File: src/rtl/key_pkg.sv
// Shared types and default timing constants for the push-button conditioner.
package key_pkg;

    typedef enum logic [1:0] {
        IDLE      = 2'd0,
        PRESS_CHK = 2'd1,
        HELD      = 2'd2,
        REL_CHK   = 2'd3
    } key_state_t;

    // Defaults assume a 50 MHz clock: 10 ms debounce, 0.5 s first repeat, 0.1 s repeat rate.
    localparam int DEFAULT_NUM_KEYS        = 3;
    localparam int DEFAULT_CNT_BITS        = 20;
    localparam int DEFAULT_DEBOUNCE_CYCLES = 500000;
    localparam int DEFAULT_REPEAT_DELAY    = 25000000;
    localparam int DEFAULT_REPEAT_PERIOD   = 5000000;

endpackage

File: src/rtl/key_debounce.sv
// One key: 2-flop synchronizer, debounce FSM and registered press/release strobes.
// Define KEY_AUTOREPEAT_EN to emit repeated press strobes while the key stays held.
module key_debounce
    import key_pkg::*;
#(
    parameter int DEBOUNCE_CYCLES = DEFAULT_DEBOUNCE_CYCLES,
    parameter int CNT_BITS        = DEFAULT_CNT_BITS,
    parameter int REPEAT_DELAY    = DEFAULT_REPEAT_DELAY,
    parameter int REPEAT_PERIOD   = DEFAULT_REPEAT_PERIOD
) (
    input  logic clk,
    input  logic n_rst,
    input  logic key_n,
    output logic key_level,
    output logic key_press,
    output logic key_release
);

    // Bad timing parameters are caught at elaboration rather than producing a silent mis-count.
    if (DEBOUNCE_CYCLES < 2 || longint'(DEBOUNCE_CYCLES) > ((longint'(1) << CNT_BITS) - 1)) begin : g_bad_debounce
        $error("key_debounce: DEBOUNCE_CYCLES out of range for CNT_BITS");
    end
    if (REPEAT_DELAY < 1 || REPEAT_PERIOD < 1) begin : g_bad_repeat
        $error("key_debounce: REPEAT_DELAY and REPEAT_PERIOD must be positive");
    end

`ifdef KEY_AUTOREPEAT_EN
    // The repeat intervals are far longer than the debounce window, so the shared counter widens to fit them.
    localparam int REP_MAX  = (REPEAT_DELAY > REPEAT_PERIOD) ? REPEAT_DELAY : REPEAT_PERIOD;
    localparam int REP_BITS = $clog2(REP_MAX + 1);
    localparam int CW       = (CNT_BITS > REP_BITS) ? CNT_BITS : REP_BITS;
    localparam logic [CW-1:0] DELAY_LAST  = CW'(REPEAT_DELAY - 1);
    localparam logic [CW-1:0] PERIOD_LAST = CW'(REPEAT_PERIOD - 1);
`else
    localparam int CW = CNT_BITS;
`endif
    localparam logic [CW-1:0] DB_LAST = CW'(DEBOUNCE_CYCLES - 1);

    logic [1:0]    sync_q;
    logic          key_sync;
    key_state_t    state, state_nxt;
    logic [CW-1:0] cnt, cnt_nxt;
    logic          level_nxt, press_nxt, release_nxt;
`ifdef KEY_AUTOREPEAT_EN
    logic          rep_phase, rep_phase_nxt;
`endif

    assign key_sync = sync_q[1];

    always_ff @(posedge clk) begin
        if (!n_rst) begin
            sync_q      <= 2'b11;
            state       <= IDLE;
            cnt         <= '0;
            key_level   <= 1'b0;
            key_press   <= 1'b0;
            key_release <= 1'b0;
`ifdef KEY_AUTOREPEAT_EN
            rep_phase   <= 1'b0;
`endif
        end else begin
            sync_q      <= {sync_q[0], key_n};
            state       <= state_nxt;
            cnt         <= cnt_nxt;
            key_level   <= level_nxt;
            key_press   <= press_nxt;
            key_release <= release_nxt;
`ifdef KEY_AUTOREPEAT_EN
            rep_phase   <= rep_phase_nxt;
`endif
        end
    end

    always_comb begin
        state_nxt     = state;
        cnt_nxt       = cnt;
        level_nxt     = key_level;
        press_nxt     = 1'b0;
        release_nxt   = 1'b0;
`ifdef KEY_AUTOREPEAT_EN
        rep_phase_nxt = rep_phase;
`endif
        unique case (state)
            IDLE: begin
                if (!key_sync) begin
                    state_nxt = PRESS_CHK;
                    cnt_nxt   = '0;
                end
            end
            PRESS_CHK: begin
                if (key_sync) begin
                    state_nxt = IDLE;
                end else if (cnt == DB_LAST) begin
                    state_nxt     = HELD;
                    level_nxt     = 1'b1;
                    press_nxt     = 1'b1;
                    cnt_nxt       = '0;
`ifdef KEY_AUTOREPEAT_EN
                    rep_phase_nxt = 1'b0;
`endif
                end else begin
                    cnt_nxt = cnt + 1'b1;
                end
            end
            HELD: begin
                if (key_sync) begin
                    state_nxt = REL_CHK;
                    cnt_nxt   = '0;
`ifdef KEY_AUTOREPEAT_EN
                // rep_phase selects the long initial wait versus the short repeat period.
                end else if ((!rep_phase && cnt == DELAY_LAST) || (rep_phase && cnt == PERIOD_LAST)) begin
                    press_nxt     = 1'b1;
                    cnt_nxt       = '0;
                    rep_phase_nxt = 1'b1;
                end else begin
                    cnt_nxt = cnt + 1'b1;
`endif
                end
            end
            REL_CHK: begin
                if (!key_sync) begin
                    state_nxt     = HELD;
                    cnt_nxt       = '0;
`ifdef KEY_AUTOREPEAT_EN
                    rep_phase_nxt = 1'b0;
`endif
                end else if (cnt == DB_LAST) begin
                    state_nxt   = IDLE;
                    level_nxt   = 1'b0;
                    release_nxt = 1'b1;
                end else begin
                    cnt_nxt = cnt + 1'b1;
                end
            end
            default: begin
                state_nxt = IDLE;
            end
        endcase
    end

endmodule

File: src/rtl/key_conditioner.sv
// Conditions NUM_KEYS active-low push-buttons into clean levels and press/release strobes.
// Autorepeat of press strobes is enabled by defining KEY_AUTOREPEAT_EN.
module key_conditioner
    import key_pkg::*;
#(
    parameter int NUM_KEYS        = DEFAULT_NUM_KEYS,
    parameter int DEBOUNCE_CYCLES = DEFAULT_DEBOUNCE_CYCLES,
    parameter int CNT_BITS        = DEFAULT_CNT_BITS,
    parameter int REPEAT_DELAY    = DEFAULT_REPEAT_DELAY,
    parameter int REPEAT_PERIOD   = DEFAULT_REPEAT_PERIOD
) (
    input  logic                clk,
    input  logic                n_rst,
    input  logic [NUM_KEYS-1:0] key_n,
    output logic [NUM_KEYS-1:0] key_level,
    output logic [NUM_KEYS-1:0] key_press,
    output logic [NUM_KEYS-1:0] key_release
);

    for (genvar i = 0; i < NUM_KEYS; i++) begin : g_key
        key_debounce #(
            .DEBOUNCE_CYCLES(DEBOUNCE_CYCLES),
            .CNT_BITS       (CNT_BITS),
            .REPEAT_DELAY   (REPEAT_DELAY),
            .REPEAT_PERIOD  (REPEAT_PERIOD)
        ) u_key (
            .clk        (clk),
            .n_rst      (n_rst),
            .key_n      (key_n[i]),
            .key_level  (key_level[i]),
            .key_press  (key_press[i]),
            .key_release(key_release[i])
        );
    end

endmodule

File: config.mk
export PLATFORM = asap7
export DESIGN_NAME = key_conditioner
export DESIGN_NICKNAME = d
export VERILOG_FILES = /design/src/rtl/key_pkg.sv /design/src/rtl/key_debounce.sv /design/src/rtl/key_conditioner.sv
export SDC_FILE = /design/constraint.sdc
export NUM_CORES = 1
export LEC_CHECK = 0
export BUFFER_PORTS_ARGS = -buffer_cell BUFx2_ASAP7_75t_R
export CAP_MARGIN = 15
export CORE_MARGIN = 1
export CORE_UTILIZATION = 67
export CORNER = TC
export CTS_CLUSTER_SIZE = 30
export DETAILED_ROUTE_END_ITERATION = 10
export PLACE_DENSITY = 0.83
export SYNTH_ARGS = -nofsm -noshare
export SYNTH_HDL_FRONTEND = slang
export SYNTH_SLANG_ARGS = --single-unit
File: constraint.sdc
# times in ps, capacitances in fF
create_clock -name clk -period 549 [get_ports clk]
set_input_delay 54.9 -clock clk [delete_from_list [all_inputs] [get_ports clk]]
set_output_delay 54.9 -clock clk [all_outputs]
set_load 0.5 [all_outputs]
File: asap7_excerpts/config.mk
# Some lines of asap7/config.mk
# The design's config.mk overrides what is set with ?=.
export DONT_USE_CELLS          = *x1p*_ASAP7* *xp*_ASAP7*
export DONT_USE_CELLS          += SDF* ICG*
export MIN_ROUTING_LAYER       ?= M2
export MIN_CLK_ROUTING_LAYER   ?= M4
export MAX_ROUTING_LAYER       ?= M7
File: asap7_excerpts/tech.lef
# Some lines of asap7/lef/asap7_tech_1x_201209.lef
LAYER M1
  TYPE ROUTING ;
  DIRECTION VERTICAL ;
  PITCH 0.036 ;
  WIDTH 0.018 ;
END M1
LAYER M2
  TYPE ROUTING ;
  DIRECTION HORIZONTAL ;
  WIDTH 0.018 ;
  PITCH 0.045 0.036 ;
END M2
LAYER M3
  TYPE ROUTING ;
  DIRECTION VERTICAL ;
  PITCH 0.036 ;
  WIDTH 0.018 ;
END M3
LAYER M4
  TYPE ROUTING ;
  DIRECTION HORIZONTAL ;
  PITCH 0.048 ;
  WIDTH 0.024 ;
END M4
LAYER M5
  TYPE ROUTING ;
  DIRECTION VERTICAL ;
  PITCH 0.048 ;
  WIDTH 0.024 ;
END M5
LAYER M6
  TYPE ROUTING ;
  DIRECTION HORIZONTAL ;
  PITCH 0.064 ;
  WIDTH 0.032 ;
END M6
LAYER M7
  TYPE ROUTING ;
  DIRECTION VERTICAL ;
  PITCH 0.064 ;
  WIDTH 0.032 ;
  TYPE ROUTING ;
  DIRECTION VERTICAL ;
END M7
# Some lines of asap7/lef/asap7sc7p5t_28_R_1x_220121a.lef
SITE asap7sc7p5t
  CLASS CORE ;
  SIZE 0.054 BY 0.270 ;
END asap7sc7p5t
File: asap7_excerpts/setRC.tcl
# Some lines of asap7/setRC.tcl
# Resistance in kohm and capacitance in fF, per um of wire. Final timing uses extracted values instead.
set_layer_rc -layer M2 -resistance 4.62311E-02 -capacitance 1.84542E-01
set_layer_rc -layer M3 -resistance 3.63251E-02 -capacitance 1.53955E-01
set_layer_rc -layer M4 -resistance 2.03083E-02 -capacitance 1.89434E-01
set_layer_rc -layer M5 -resistance 1.93005E-02 -capacitance 1.71593E-01
set_layer_rc -layer M6 -resistance 1.18619E-02 -capacitance 1.76146E-01
set_layer_rc -layer M7 -resistance 1.25311E-02 -capacitance 1.47030E-01
set_wire_rc -signal -resistance 3.23151E-02 -capacitance 1.73323E-01
set_wire_rc -clock -resistance 5.13971E-02 -capacitance 1.44549E-01
File: asap7_excerpts/cells.lib
/* Excerpt of the cell library that the flow read, with its values unchanged. Cells: for some kinds
   of gate, the type with the most instances after synthesis of run 1. It also covers part of the
   worst setup path after synthesis of run 1. Some of that path's arcs have their delay table, with
   only the index points near the path's slews and loads. The other tables are samples, cut to their
   first index points. All files have the units and conditions of the first. Everything else is left
   out. */
/* asap7/lib/NLDM/asap7sc7p5t_INVBUF_RVT_TT_nldm_220122.lib.gz */
library (asap7sc7p5t_INVBUF_RVT_TT_nldm_211120) {
  delay_model : table_lookup;
  capacitive_load_unit (1,ff);
  leakage_power_unit : "1pW";
  time_unit : "1ps";
  voltage_unit : "1V";
  nom_temperature : 25;
  nom_voltage : 0.7;
  operating_conditions (PVT_0P7V_25C) {
    process : 1;
    temperature : 25;
    voltage : 0.7;
  }
  lu_table_template (delay_template_7x7_x1) {
    variable_1 : input_net_transition;
    variable_2 : total_output_net_capacitance;
  }
  cell (BUFx3_ASAP7_75t_R) {
    area : 0.08748;
    pin (Y) {
      direction : output;
      function : "A";
      max_capacitance : 92.16;
      timing () {
        related_pin : "A";
        timing_sense : positive_unate;
        timing_type : combinational;
        cell_fall (delay_template_7x7_x1) {
          index_1 ("5, 10, 20");
          index_2 ("1.44, 2.88, 5.76, 11.52");
          values ( \
            "16.6395, 18.8667, 22.6254, 29.2754", \
            "18.3329, 20.5664, 24.3236, 30.9962", \
            "22.0225, 24.2364, 27.9728, 34.4761" \
          );
        }
      }
    }
    pin (A) {
      direction : input;
      capacitance : 0.62959;
      rise_capacitance : 0.62959;
      fall_capacitance : 0.629566;
    }
  }
  cell (INVx1_ASAP7_75t_R) {
    area : 0.04374;
    leakage_power () {
      value : 51.1588;
    }
    pin (Y) {
      direction : output;
      function : "!A";
      max_capacitance : 46.08;
    }
    pin (A) {
      direction : input;
      capacitance : 0.619928;
      rise_capacitance : 0.619928;
      fall_capacitance : 0.619647;
    }
  }
}
/* asap7/lib/NLDM/asap7sc7p5t_OA_RVT_TT_nldm_211120.lib.gz */
library (asap7sc7p5t_OA_RVT_TT_nldm_211120) {
  lu_table_template (delay_template_7x7_x1) {
    variable_1 : input_net_transition;
    variable_2 : total_output_net_capacitance;
  }
  cell (OA31x2_ASAP7_75t_R) {
    area : 0.2187;
    pin (Y) {
      direction : output;
      function : "(A1 * B1) + (A2 * B1) + (A3 * B1)";
      max_capacitance : 92.16;
      timing () {
        related_pin : "A3";
        timing_sense : positive_unate;
        timing_type : combinational;
        cell_fall (delay_template_7x7_x1) {
          index_1 ("20, 40, 80");
          index_2 ("2.88, 5.76, 11.52");
          values ( \
            "31.3022, 37.1234, 47.2792", \
            "36.5482, 42.4222, 52.6287", \
            "43.4719, 49.5325, 60.0361" \
          );
        }
      }
    }
    pin (A1) {
      direction : input;
      capacitance : 0.881756;
      rise_capacitance : 0.865563;
      fall_capacitance : 0.881756;
    }
    pin (A2) {
      direction : input;
      capacitance : 0.886317;
      rise_capacitance : 0.871746;
      fall_capacitance : 0.886317;
    }
    pin (A3) {
      direction : input;
      capacitance : 1.06364;
      rise_capacitance : 1.06364;
      fall_capacitance : 1.06217;
    }
    pin (B1) {
      direction : input;
      capacitance : 0.5018;
      rise_capacitance : 0.5018;
      fall_capacitance : 0.494049;
    }
  }
}
/* asap7/lib/NLDM/asap7sc7p5t_SEQ_RVT_TT_nldm_220123.lib */
library (asap7sc7p5t_SEQ_RVT_TT_nldm_220123) {
  power_lut_template (passive_power_template_7x1) {
    variable_1 : input_transition_time;
  }
  cell (DFFHQNx1_ASAP7_75t_R) {
    area : 0.2916;
    leakage_power () {
      value : 229.737;
    }
    pin (QN) {
      direction : output;
      function : "IQN";
      max_capacitance : 46.08;
    }
    pin (CLK) {
      direction : input;
      capacitance : 0.474736;
      rise_capacitance : 0.474467;
      fall_capacitance : 0.474736;
      internal_power () {
        when : "(!D * !QN)";
        fall_power (passive_power_template_7x1) {
          index_1 ("5, 10, 20");
          values ( \
            "0.573837, 0.570405, 0.564506" \
          );
        }
      }
    }
    pin (D) {
      direction : input;
      capacitance : 0.558822;
      rise_capacitance : 0.558822;
      fall_capacitance : 0.555706;
    }
    ff (IQN,IQNN) {
      clocked_on : "CLK";
      next_state : "!D";
    }
  }
}
/* asap7/lib/NLDM/asap7sc7p5t_SIMPLE_RVT_TT_nldm_211120.lib.gz */
library (asap7sc7p5t_SIMPLE_RVT_TT_nldm_211120) {
  lu_table_template (delay_template_7x7_x1) {
    variable_1 : input_net_transition;
    variable_2 : total_output_net_capacitance;
  }
  cell (AND3x1_ASAP7_75t_R) {
    area : 0.08748;
    leakage_power () {
      value : 100.76;
    }
    pin (Y) {
      direction : output;
      function : "(A * B * C)";
      max_capacitance : 46.08;
    }
    pin (A) {
      direction : input;
      capacitance : 0.589755;
      rise_capacitance : 0.589102;
      fall_capacitance : 0.589755;
    }
    pin (B) {
      direction : input;
      capacitance : 0.553015;
      rise_capacitance : 0.553015;
      fall_capacitance : 0.541101;
    }
    pin (C) {
      direction : input;
      capacitance : 0.55229;
      rise_capacitance : 0.55229;
      fall_capacitance : 0.539277;
    }
  }
  cell (NAND2x2_ASAP7_75t_R) {
    area : 0.1458;
    pin (Y) {
      direction : output;
      function : "(!A) + (!B)";
      max_capacitance : 92.16;
      timing () {
        related_pin : "B";
        timing_sense : negative_unate;
        timing_type : combinational;
        cell_rise (delay_template_7x7_x1) {
          index_1 ("10, 20, 40");
          index_2 ("1.44, 2.88");
          values ( \
            "10.295, 13.3457", \
            "13.4508, 16.9193", \
            "17.9853, 22.6464" \
          );
        }
      }
    }
    pin (A) {
      direction : input;
      capacitance : 1.92205;
      rise_capacitance : 1.92205;
      fall_capacitance : 1.84754;
    }
    pin (B) {
      direction : input;
      capacitance : 2.03952;
      rise_capacitance : 2.03814;
      fall_capacitance : 2.03952;
    }
  }
  cell (OR3x1_ASAP7_75t_R) {
    area : 0.08748;
    leakage_power () {
      value : 98.7865;
    }
    pin (Y) {
      direction : output;
      function : "(A) + (B) + (C)";
      max_capacitance : 46.08;
    }
    pin (A) {
      direction : input;
      capacitance : 0.591509;
      rise_capacitance : 0.591509;
      fall_capacitance : 0.589412;
    }
    pin (B) {
      direction : input;
      capacitance : 0.553062;
      rise_capacitance : 0.541743;
      fall_capacitance : 0.553062;
    }
    pin (C) {
      direction : input;
      capacitance : 0.553348;
      rise_capacitance : 0.540973;
      fall_capacitance : 0.553348;
    }
  }
  cell (OR5x1_ASAP7_75t_R) {
    area : 0.11664;
    pin (Y) {
      direction : output;
      function : "(A) + (B) + (C) + (D) + (E)";
      max_capacitance : 46.08;
      timing () {
        related_pin : "E";
        timing_sense : positive_unate;
        timing_type : combinational;
        cell_fall (delay_template_7x7_x1) {
          index_1 ("5, 10, 20, 40");
          index_2 ("0.72, 1.44, 2.88");
          values ( \
            "45.4282, 49.9858, 57.2298", \
            "46.5301, 51.051, 58.3369", \
            "48.4148, 52.9409, 60.2208", \
            "51.6454, 56.1852, 63.4548" \
          );
        }
      }
    }
    pin (A) {
      direction : input;
      capacitance : 0.516661;
      rise_capacitance : 0.516661;
      fall_capacitance : 0.515297;
    }
    pin (B) {
      direction : input;
      capacitance : 0.469667;
      rise_capacitance : 0.458156;
      fall_capacitance : 0.469667;
    }
    pin (C) {
      direction : input;
      capacitance : 0.468006;
      rise_capacitance : 0.456165;
      fall_capacitance : 0.468006;
    }
    pin (D) {
      direction : input;
      capacitance : 0.468636;
      rise_capacitance : 0.457041;
      fall_capacitance : 0.468636;
    }
    pin (E) {
      direction : input;
      capacitance : 0.505944;
      rise_capacitance : 0.493509;
      fall_capacitance : 0.505944;
    }
  }
}
# Cells and area after synthesis of run 1, for the excerpt's cell types
[synth_cells_by_type]
columns = ["cell", "n", "area_um2"]
rows = [
  ["DFFHQNx1", 81, 23.620],
  ["AND3x1", 45, 3.937],
  ["INVx1", 44, 1.925],
  ["OR3x1", 33, 2.887],
  ["OR5x1", 9, 1.050],
  ["BUFx3", 5, 0.437],
  ["OA31x2", 3, 0.656],
  ["NAND2x2", 2, 0.292],
  ["types not in the excerpt (26)", 255, 25.588],
  ["total", 477, 60.390],
]

# Cell delays on the worst setup path before layout of run 1
# Ideal clock, no wire load.
[synth_path_start]
path_type = "register -> register"
launch_clk_at_ps = 0.0
[synth_arcs]
columns = ["cell", "arc", "edge_in_out", "in_slew_ps", "fanout", "output_load_fF", "arc_delay_ps"]
rows = [
  ["DFFHQNx1", "CLK -> QN", "rise -> fall", 0.0, 5, 3.30, 59.0],
  ["OR5x1", "D -> Y", "fall -> fall", 37.6, 1, 0.63, 50.4],
  ["BUFx3", "A -> Y", "fall -> fall", 15.6, 8, 5.14, 25.6],
  ["OR5x1", "E -> Y", "fall -> fall", 16.2, 2, 1.63, 53.2],
  ["OA31x2", "A3 -> Y", "fall -> fall", 23.2, 7, 6.25, 38.8],
  ["OR2x2", "A -> Y", "fall -> fall", 29.0, 1, 0.63, 27.4],
  ["BUFx3", "A -> Y", "fall -> fall", 8.8, 6, 5.39, 23.4],
  ["AO21x1", "A1 -> Y", "fall -> fall", 16.7, 1, 2.04, 28.6],
  ["NAND2x2", "B -> Y", "fall -> rise", 19.0, 1, 0.56, 11.0],
]
[synth_capture]
t_arrival_ps = 317.5
t_required_ps = 528.7
path_slack_ps = 211.2

==> metrics, run 1 <==
outcome=complete, no violations; max-cap viol count=0; clk slew on worst S/H paths=43 ps; Max VDD drop=3.03 mV; slew margin rel.=0.491; # rows=34; worst reg2reg setup slack=183 ps; RR Startpoint=g_key[2].u_key.cnt[0]; post-layout min period=366 ps; post-DP HPWL=676 µm; drt via density=7.28; leak pwr=55.8 nW; Synth Net Count=482; worst hold path endpoint=g_key[1].u_key.sync_q[0]; Fillers=446; Vias=3938; number of post-CTS setup repair buffers=0; worst hold stages=2; GP Congestion=0.576; maximum buffer depth of the clock tree=2; root buf cell=BUFx2; commonest non-fill, non-tap cell in the layout=DFFHQNx1; hold crit path type=primary input to flop; Initial DRC Count=98; final setup fails=0; GRT Residual Overflow=0; vias in the first global route=3582; # H-tree levels=3; CP Cell Sequence=OR5x1 -> OR5x1 -> OA31x2 -> OAI21x1 -> OR4x2 -> NAND2x2; Pre-antenna DRT Iters=3; diodes inserted=0; TritonCTS clock tree=done; final setup TNS=0 ps; critical path required time=601 ps; Post-Place Worst Slack=186 ps; wire per inst=1.69 µm; port bufs=13; Synth top area share=0.391; DRC errors left=0; post-CTS sizing=0; Final Net Count=473; highest-count cells in the layout ignoring fill and taps=DFFHQNx1, AND3x1, INVx1; crit path DAT=418 ps; ys async rst share=0; final worst slack=183 ps; Critical Path Most Common Cell=OR5x1; layout cell share with drive strength beyond 1=0.235; clk_skew=7.33 ps; Initial Util=0.696; max incr delay on CP=83 ps; core area=86.8 µm²; R2R Path End=g_key[2].u_key.cnt[13]; DIE HEIGHT=11.5 µm; worst-path fanout max=10; Sink Count=81; antenna viol nets, final=0; RSZ-0062 raised after global routing=false; global-route wire length before repair=1560 µm; cts hold-fix bufs=0; Synth area leaders=DFFHQNx1, AND3x1, OAI21x1; slowest CP cell=DFFHQNx1; # IOs=14; Die W=11.5 µm; Yosys reg bits=81; synthesized instance count=477; count of pins over their slew limit=0; Setup CP Type=flop to flop; Final Util=0.721; largest net degree at the start of global routing=24; R2R depth=6; hold violation count in the final report=0; Yosys top cell by area=DFFHQNx1; DIE AREA=132 µm²; hold_sp=key_n[1]; Worst Max-Slew Pin Slew=163 ps; sequential area share after synthesis=0.391; area delta synth->final=3.57%; Tcrit/Tclk final=0.667; cts bufs inserted=9; synth warn=1; Clk Latency, worst-skew pair=67 ps; fmax=2730 MHz; total wire length=914 µm; crit path capture type=flop; Cell Area, Synth=60.4 µm²; CP Launch Type=flop; PwrDens=4940 nW/µm²; Primary FF master, synth=DFFHQNx1; Total GRT Usage=0.0856; Synth Area per Inst=0.127 µm²; Yosys cell types=34
## cell usage after synthesis, types with 15 or more instances
cell,count
AND3x1,45
NOR2x1,21
BUFx2,26
AO21x1,24
OR2x2,22
OAI21x1,29
NAND2x1,31
OR3x1,33
AND2x2,16
INVx1,44
DFFHQNx1,81
OR4x1,15
## flip-flops by register name, indices dropped and copies added, names as in the netlist
name                     cells
g_key.u_key.key_press        3
g_key.u_key.key_level        3
g_key.u_key.key_release      3
g_key.u_key.cnt             60
g_key.u_key.sync_q           6
g_key.u_key.state            6
## logic make-up after synthesis
logic type,count (synthesis),share of synthesized area
AO/OA/AOI/OAI,95,0.180
XOR/XNOR,8,0.0212
buffers and inverters,77,0.0748
flip-flops,81,0.391
AND/OR/NAND/NOR,216,0.332
## metrics by stage
stage / hold slack [ps] / total power [mW] / cell area, µm² / std cells
5_1_grt: 1.62 / 0.316 / 62.5 / 541
2_1_floorplan: 45.7 / 0.201 / 60.4 / 477
6_report: 3.41 / 0.309 / 62.5 / 541
3_5_place_dp: 47.2 / 0.202 / 60.7 / 525
4_1_cts: 4.00 / 0.310 / 62.5 / 541
3_3_place_gp: 46.0 / 0.202 / 60.7 / 525
## metal layers
layer	track usage	wire length, µm	vias to the layer above	share of wire
M1	-	-	1633	-
M2	0.210	374	2112	0.41
M3	0.167	453	176	0.50
M4	0.0228	74	17	0.081
M5	0.0174	12	0	0.013
M6	0	0	0	0
M7	0	0	-	0
## worst max-delay path by stage
| stage | from | endpoint | slack (ps) | depth (start not counted) |
|---|---|---|---|---|
| global route | g_key[2].u_key.cnt[0] | g_key[2].u_key.cnt[13] | 174 | 6 |
| detailed placement | n_rst | g_key[0].u_key.cnt[3] | 186 | 7 |
| floorplan | g_key[2].u_key.cnt[3] | g_key[2].u_key.cnt[13] | 211 | 8 |
| global placement | n_rst | g_key[0].u_key.cnt[1] | 193 | 7 |
| CTS | g_key[2].u_key.cnt[0] | g_key[2].u_key.cnt[13] | 187 | 6 |
| finish | g_key[2].u_key.cnt[0] | g_key[2].u_key.cnt[13] | 183 | 6 |
## where the power goes
group	total, mW	internal (mW)	switching, mW
combinational	0.0151	0.00657	0.00852
sequential	0.179	0.176	0.00322
clock	0.115	0.0550	0.0601
## critical path, delay by kind of cell (launching register included)
kind	cells	cell delay (ps)
simple gates	4	171
compound gates	2	99
flops	1	83
## area by class of cell
type | count | area [µm²] | area share
Clock inverter | 2 | 0.175 | 0.00280
Multi-Input combinational cell | 319 | 32.3 | 0.516
Timing Repair Buffer | 13 | 0.948 | 0.0152
Sequential cell | 81 | 23.6 | 0.378
Tap cell | 68 | 1.98 | 0.0317
Inverter | 44 | 1.92 | 0.0308
Clock buffer | 14 | 1.65 | 0.0263
Power figures use the tool's default switching activity.
==> inputs of run 2 (changes only) <==
- ABC_AREA: default -> 1
- CORE_UTILIZATION: 67 -> 57
- PLACE_DENSITY: 0.83 -> 0.75
- clock period: 549 -> 313 ps (I/O delays scaled with it)
==> run 2 against run 1 <==
Total power increased by 83%. Area after synthesis increased by 39%. Via count increased by 37%. Critical path depth increased by 3. Critical path type unchanged. Fmax increased by 22%. Sequential share of layout area decreased by 12 points.
==> metrics, run 2 <==
outcome=complete, no violations (unchanged); slew margin rel.=0.669 (was 0.491); layout cell share with drive strength beyond 1=0.232 (was 0.235); Fillers=765 (was 446); port bufs=13 (unchanged); Sink Count=81 (unchanged); WL M2=555 µm (was 374 µm); sequential area share after synthesis=0.282 (was 0.391); Primary FF master, synth=DFFHQNx1 (unchanged); Final Net Count=740 (was 473); design area=91.2 µm² (was 62.5 µm²); Total GRT Usage=0.0901 (was 0.0856); final setup fails=0 (unchanged); Setup CP Type=flop to flop (unchanged); Cell Area, Synth=83.9 µm² (was 60.4 µm²); largest registers=g_key.u_key.cnt: 60 flops, g_key.u_key.state: 6 flops, g_key.u_key.sync_q: 6 flops (unchanged); drt via density=6.53 (was 7.28); largest net degree at the start of global routing=23 (was 24); # H-tree levels=3 (unchanged); wire per inst=1.66 µm (was 1.69 µm); TritonCTS clock tree=done (unchanged); placed insts=804 (was 525); commonest non-fill, non-tap cell in the layout=NAND2x1 (was DFFHQNx1); Max VDD drop=2.56 mV (was 3.03 mV); Tcrit/Tclk final=0.962 (was 0.667); clk_skew=4.05 ps (was 7.33 ps); multi-input logic area=53.7 µm² (was 32.3 µm²); Final Util=0.634 (was 0.721); total wire length=1370 µm (was 914 µm); diodes inserted=0 (unchanged); Initial DRC Count=75 (was 98); WL M4=77 µm (was 74 µm); Post-synth top cells=NAND2x1, NOR2x1, INVx1, DFFHQNx1, AOI21x1 (was DFFHQNx1, AND3x1, INVx1, OR3x1, NAND2x1); R2R Path End=g_key[2].u_key.cnt[14] (was g_key[2].u_key.cnt[13]); crit path DAT=354 ps (was 418 ps); worst reg2reg setup slack=12 ps (was 183 ps); Synth top area share=0.282 (was 0.391); Post-Place Worst Slack=8.48 ps (was 186 ps); RR Startpoint=g_key[2].u_key.cnt[0] (unchanged); DIE HEIGHT=14.1 µm (was 11.5 µm); post-layout min period=301 ps (was 366 ps); Clk Latency, worst-skew pair=65 ps (was 67 ps); CP Launch Type=flop (unchanged); global-route wire length before repair=2340 µm (was 1560 µm); Initial Util=0.584 (was 0.696); synthesized instance count=695 (was 477); Die W=14.1 µm (was 11.5 µm); worst hold stages=3 (was 2); leak pwr=82.7 nW (was 55.8 nW); final non-filler cell total=828 (was 541); core area=144 µm² (was 86.8 µm²); Synth area leaders=DFFHQNx1, AOI21x1, NAND2x1 (was DFFHQNx1, AND3x1, OAI21x1); DRC errors left=0 (unchanged); area delta synth->final=8.69% (was 3.57%); clk slew on worst S/H paths=25 ps (was 43 ps); Top reg by flops=g_key.u_key.cnt (unchanged); # rows=44 (was 34); GRT Residual Overflow=0 (unchanged); Yosys top cell by area=DFFHQNx1 (unchanged); worst hold slack=4.82 ps (was 3.41 ps); Critical Path Start=g_key[2].u_key.cnt[0] (unchanged); antenna viol nets, final=0 (unchanged); Synth Net Count=700 (was 482); PwrDens=6200 nW/µm² (was 4940 nW/µm²); root buf cell=BUFx4 (was BUFx2); worst-path fanout max=6 (was 10); cts bufs inserted=9 (unchanged); count of pins over their slew limit=0 (unchanged); maximum buffer depth of the clock tree=2 (unchanged); critical path required time=366 ps (was 601 ps); hold crit path type=primary input to flop (unchanged); Vias=5405 (was 3938); highest-count cells in the layout ignoring fill and taps=NAND2x1, NOR2x1, INVx1 (was DFFHQNx1, AND3x1, INVx1); hold violation count in the final report=0 (unchanged); FF/Latch Area=23.6 µm² (unchanged); most numerous cell in the Yosys netlist=NAND2x1 (was DFFHQNx1); synth warn=1 (unchanged); post-DP HPWL=1050 µm (was 676 µm); vias in the first global route=5248 (was 3582); crit path capture type=flop (unchanged); final worst slack=12.0 ps (was 183 ps); Yosys reg bits=81 (unchanged); GP Congestion=0.542 (was 0.576); final setup TNS=0 ps (unchanged); hold_sp=key_n[0] (was key_n[1]); Synth Area per Inst=0.121 µm² (was 0.127 µm²); worst hold path endpoint=g_key[0].u_key.sync_q[0] (was g_key[1].u_key.sync_q[0]); RSZ-0062 raised after global routing=false (unchanged); R2R depth=9 (was 6); DIE AREA=200 µm² (was 132 µm²); DP Area=88.5 µm² (was 60.7 µm²); Worst Max-Slew Pin Slew=106 ps (was 163 ps); Overall Power=0.565 mW (was 0.309 mW); Pre-antenna DRT Iters=3 (unchanged); # IOs=14 (unchanged); max-cap viol count=0 (unchanged); ys async rst share=0 (unchanged); Yosys cell types=28 (was 34); fmax=3320 MHz (was 2730 MHz); max reg flops=60 (unchanged); M3 Wirelength=724 µm (was 453 µm)
[run 2: cell types whose count changed in the layout (fill, tap and decap cells not counted), sizes merged, moves of 10 or more]
cell | before | now
NAND2 | 33 | 106
NOR2 | 21 | 94
AOI21 | 8 | 79
INV | 46 | 94
NAND3 | 0 | 48
BUF | 27 | 74
OR3 | 33 | 4
XOR2 | 5 | 31
AO21 | 26 | 6
AND3 | 45 | 26
OR4 | 20 | 1
AND2 | 16 | 27
NOR3 | 2 | 12
[run 2: what timing repair did]
action / 4_1_cts / 5_1_grt
hold buffers: 3 / 1
setup endpoints to repair: 0 / 21
setup buffers: 0 / 4
resized for setup: 0 / 1
endpoints found under the hold margin: 3 / 1
[run 2: critical path, cell delays in order, from the launching register on]
cell and delay [ps]:
DFFHQNx1 67, NOR2x1 32, NAND2x2 33, NOR2x1 30, AND2x2 32, NAND2x1 21, NOR2x1 25, AOI21x1 20
OAI21x1 13, AOI21x1 13
[run 2: power breakdown]
part           total [mW]  internal (mW)  leakage (nW)  switching (mW)
Combinational      0.0388         0.0119          62.4          0.0268
Clock               0.218          0.109          2.53           0.109
Sequential          0.308          0.306          17.7         0.00202
[run 2: worst max-delay path by stage]
stage / end / cells past startpoint
6_report: g_key[2].u_key.cnt[14] / 9
5_1_grt: g_key[0].u_key.cnt[6] / 9
4_1_cts: g_key[2].u_key.cnt[1] / 9
3_5_place_dp: g_key[2].u_key.cnt[14] / 9
3_3_place_gp: g_key[2].u_key.cnt[14] / 9
2_1_floorplan: g_key[1].u_key.cnt[10] / 9
[run 2: kinds of logic after synthesis]
kind of cell    count (synthesis)  synth area share
xor+xnor                       36            0.0688
buf+inv                       123            0.0786
compound gates                110             0.151
flops                          81             0.282
simple gates                  345             0.420
[run 2: layout make-up]
type / instances / share of cell area
multi-input combinational: 491 / 0.589
sequential: 81 / 0.259
timing repair buffer: 61 / 0.0574
inverter: 91 / 0.0451
tap: 88 / 0.0282
clock buffer: 13 / 0.0192
clock inverter: 3 / 0.00240
[run 2: metal layers]
metal,global-route usage,share of wire
M2,0.197,0.40
M3,0.196,0.53
M4,0.0243,0.056
M5,0.0152,0.011
M6,0,0
M7,0,0
==> inputs of run 3 (changes only) <==
- PLACE_DENSITY: 0.75 -> 0.79
==> run 3 against run 2 <==
Die area is the same. Critical endpoint unchanged. Flip-flop and latch count is the same. Cell area grew 1.2%. Global-route usage is 0.078 points lower. Clock skew increased by 1.6 ps. Hold slack better by 10 ps. Combinational power is 3% higher.
==> metrics, run 3 (synthesis gave the netlist of run 2 again) <==
worst hold stages=3 (unchanged); # H-tree levels=3 (unchanged); Max VDD drop=2.75 mV (was 2.56 mV); worst hold slack=15.3 ps (was 4.82 ps); wire per inst=1.66 µm (about the same); GP Congestion=0.543 (was 0.542); max reg flops=60 (unchanged); worst reg2reg setup slack=12 ps (about the same); GRT Residual Overflow=0 (unchanged); Worst Max-Slew Pin Slew=104 ps (was 106 ps); Final Net Count=740 (unchanged); clk slew on worst S/H paths=28 ps (was 25 ps); drt via density=6.57 (was 6.53); leak pwr=83.9 nW (was 82.7 nW); highest-count cells in the layout ignoring fill and taps=NAND2x1, NOR2x1, INVx1 (unchanged); largest registers=g_key.u_key.cnt: 60 flops, g_key.u_key.state: 6 flops, g_key.u_key.sync_q: 6 flops (unchanged); Pre-antenna DRT Iters=4 (was 3); TritonCTS clock tree=done (unchanged); antenna viol nets, final=0 (unchanged); Post-Place Worst Slack=14.7 ps (was 8.48 ps); post-layout min period=301 ps (about the same); R2R Path End=g_key[2].u_key.cnt[14] (unchanged); outcome=complete, no violations (unchanged); CP Launch Type=flop (unchanged); stages on the worst setup path=9 (unchanged); RR Startpoint=g_key[2].u_key.cnt[0] (unchanged); Initial DRC Count=113 (was 75); WL M4=72 µm (was 77 µm); final setup TNS=0 ps (unchanged); RSZ-0062 raised after global routing=false (unchanged); max incr delay on CP=69 ps (was 67 ps); hold_sp=n_rst (was key_n[0]); Critical Path Most Common Cell=NOR2x1 (unchanged); core area=144 µm² (unchanged); total wire length=1380 µm (was 1370 µm); diodes inserted=0 (unchanged); CP Cell Sequence=NOR2x1 -> NAND2x2 -> NOR2x1 -> AND2x2 -> NAND2x1 -> NOR2x1 -> AOI21x1 -> OAI21x1 -> AOI21x1 (unchanged); Overall Power=0.637 mW (was 0.565 mW); vias in the first global route=5336 (was 5248); DIE AREA=200 µm² (unchanged); crit path DAT=353 ps (was 354 ps); slowest CP cell=DFFHQNx1 (unchanged); M3 Wirelength=751 µm (was 724 µm); final worst slack=12.0 ps (about the same); clk_skew=5.62 ps (was 4.05 ps); maximum buffer depth of the clock tree=2 (unchanged); DIE HEIGHT=14.1 µm (unchanged); max-cap viol count=0 (unchanged); Sink Count=81 (unchanged); DRC errors left=0 (unchanged); # IOs=14 (unchanged); Top reg by flops=g_key.u_key.cnt (unchanged); PwrDens=6900 nW/µm² (was 6200 nW/µm²); hold violation count in the final report=0 (unchanged); Clk Latency, worst-skew pair=68 ps (was 65 ps); largest net degree at the start of global routing=22 (was 23); post-DP HPWL=1060 µm (was 1050 µm); critical path required time=365 ps (was 366 ps); layout cell share with drive strength beyond 1=0.234 (was 0.232); Setup CP Type=flop to flop (unchanged); slew margin rel.=0.675 (was 0.669); global-route wire length before repair=2330 µm (was 2340 µm); commonest non-fill, non-tap cell in the layout=NAND2x1 (unchanged); CP endpoint=g_key[2].u_key.cnt[14] (unchanged); Initial Util=0.584 (unchanged); hold crit path type=primary input to flop (unchanged); CP Buf/Inv Count=0 (unchanged); worst-path fanout max=6 (unchanged); Total GRT Usage=0.0894 (was 0.0901); Crit path max-delay family=simple AND/OR/NAND/NOR gates (unchanged); count of pins over their slew limit=0 (unchanged); Final Util=0.642 (was 0.634); Die W=14.1 µm (unchanged); WL M2=535 µm (was 555 µm); root buf cell=BUFx4 (unchanged); # rows=44 (unchanged); final setup fails=0 (unchanged); fmax=3320 MHz (about the same); area delta synth->final=9.98% (was 8.69%); cts bufs inserted=9 (unchanged); port bufs=13 (unchanged); crit path capture type=flop (unchanged); Vias=5444 (was 5405); Critical Path Start=g_key[2].u_key.cnt[0] (unchanged); Tcrit/Tclk final=0.962 (about the same); R2R depth=9 (unchanged)
-- run 3: cell count changes in the layout (fill, tap and decap cells not counted), sizes merged --
cell / previous run / this run
INV: 94 / 93
CKINVDC: 0 / 1
-- run 3: per-layer routing --
metal	vias up	part of all wire	GRT usage
M1	2270	-	-
M7	-	0	0
M6	0	0	0
M5	0	0.012	0.0139
M3	185	0.55	0.195
M4	17	0.052	0.0277
M2	2972	0.39	0.193
-- run 3: tightest hold or removal path, cell delays in order --
cell and delay, ps:
BUFx2 16, BUFx3 34, NAND2x1 13
-- run 3: how the worst min path moves through the flow --
| stage | end |
|---|---|
| final | g_key[2].u_key.sync_q[1] |
| after global routing | g_key[0].u_key.sync_q[1] |
| after CTS | g_key[0].u_key.sync_q[0] |
| after detailed placement | g_key[2].u_key.sync_q[1] |
| after global placement | g_key[2].u_key.sync_q[1] |
| after floorplan | g_key[0].u_key.sync_q[0] |
-- run 3: area by class of cell --
cell class / count / area [µm²]
multi-input cells: 491 / 53.7
fillers: 741 / 51.5
flip-flops and latches: 81 / 23.6
repair buffers: 61 / 5.29
inverters: 91 / 4.11
well taps: 88 / 2.57
clock buffers: 13 / 2.43
clock inverters: 3 / 0.539
-- run 3: timing repair --
action | in CTS | in global routing
gates resized for setup | 0 | 1
hold buffers | 4 | 2
hold endpoints to repair | 3 | 2
setup endpoints to repair | 0 | 8
setup buffers | 0 | 2
-- run 3: metrics by stage --
| stage | cells | cell area, µm² |
|---|---|---|
| after floorplan | 695 | 83.9 |
| after global placement | 804 | 88.6 |
| after detailed placement | 804 | 88.6 |
| after CTS | 824 | 91.8 |
| after global routing | 828 | 92.2 |
| final | 828 | 92.2 |
-- run 3: power breakdown --
part	internal, mW	total, mW	switching (mW)
clock	0.167	0.289	0.122
sequential	0.306	0.308	0.00219
combinational	0.0130	0.0401	0.0271
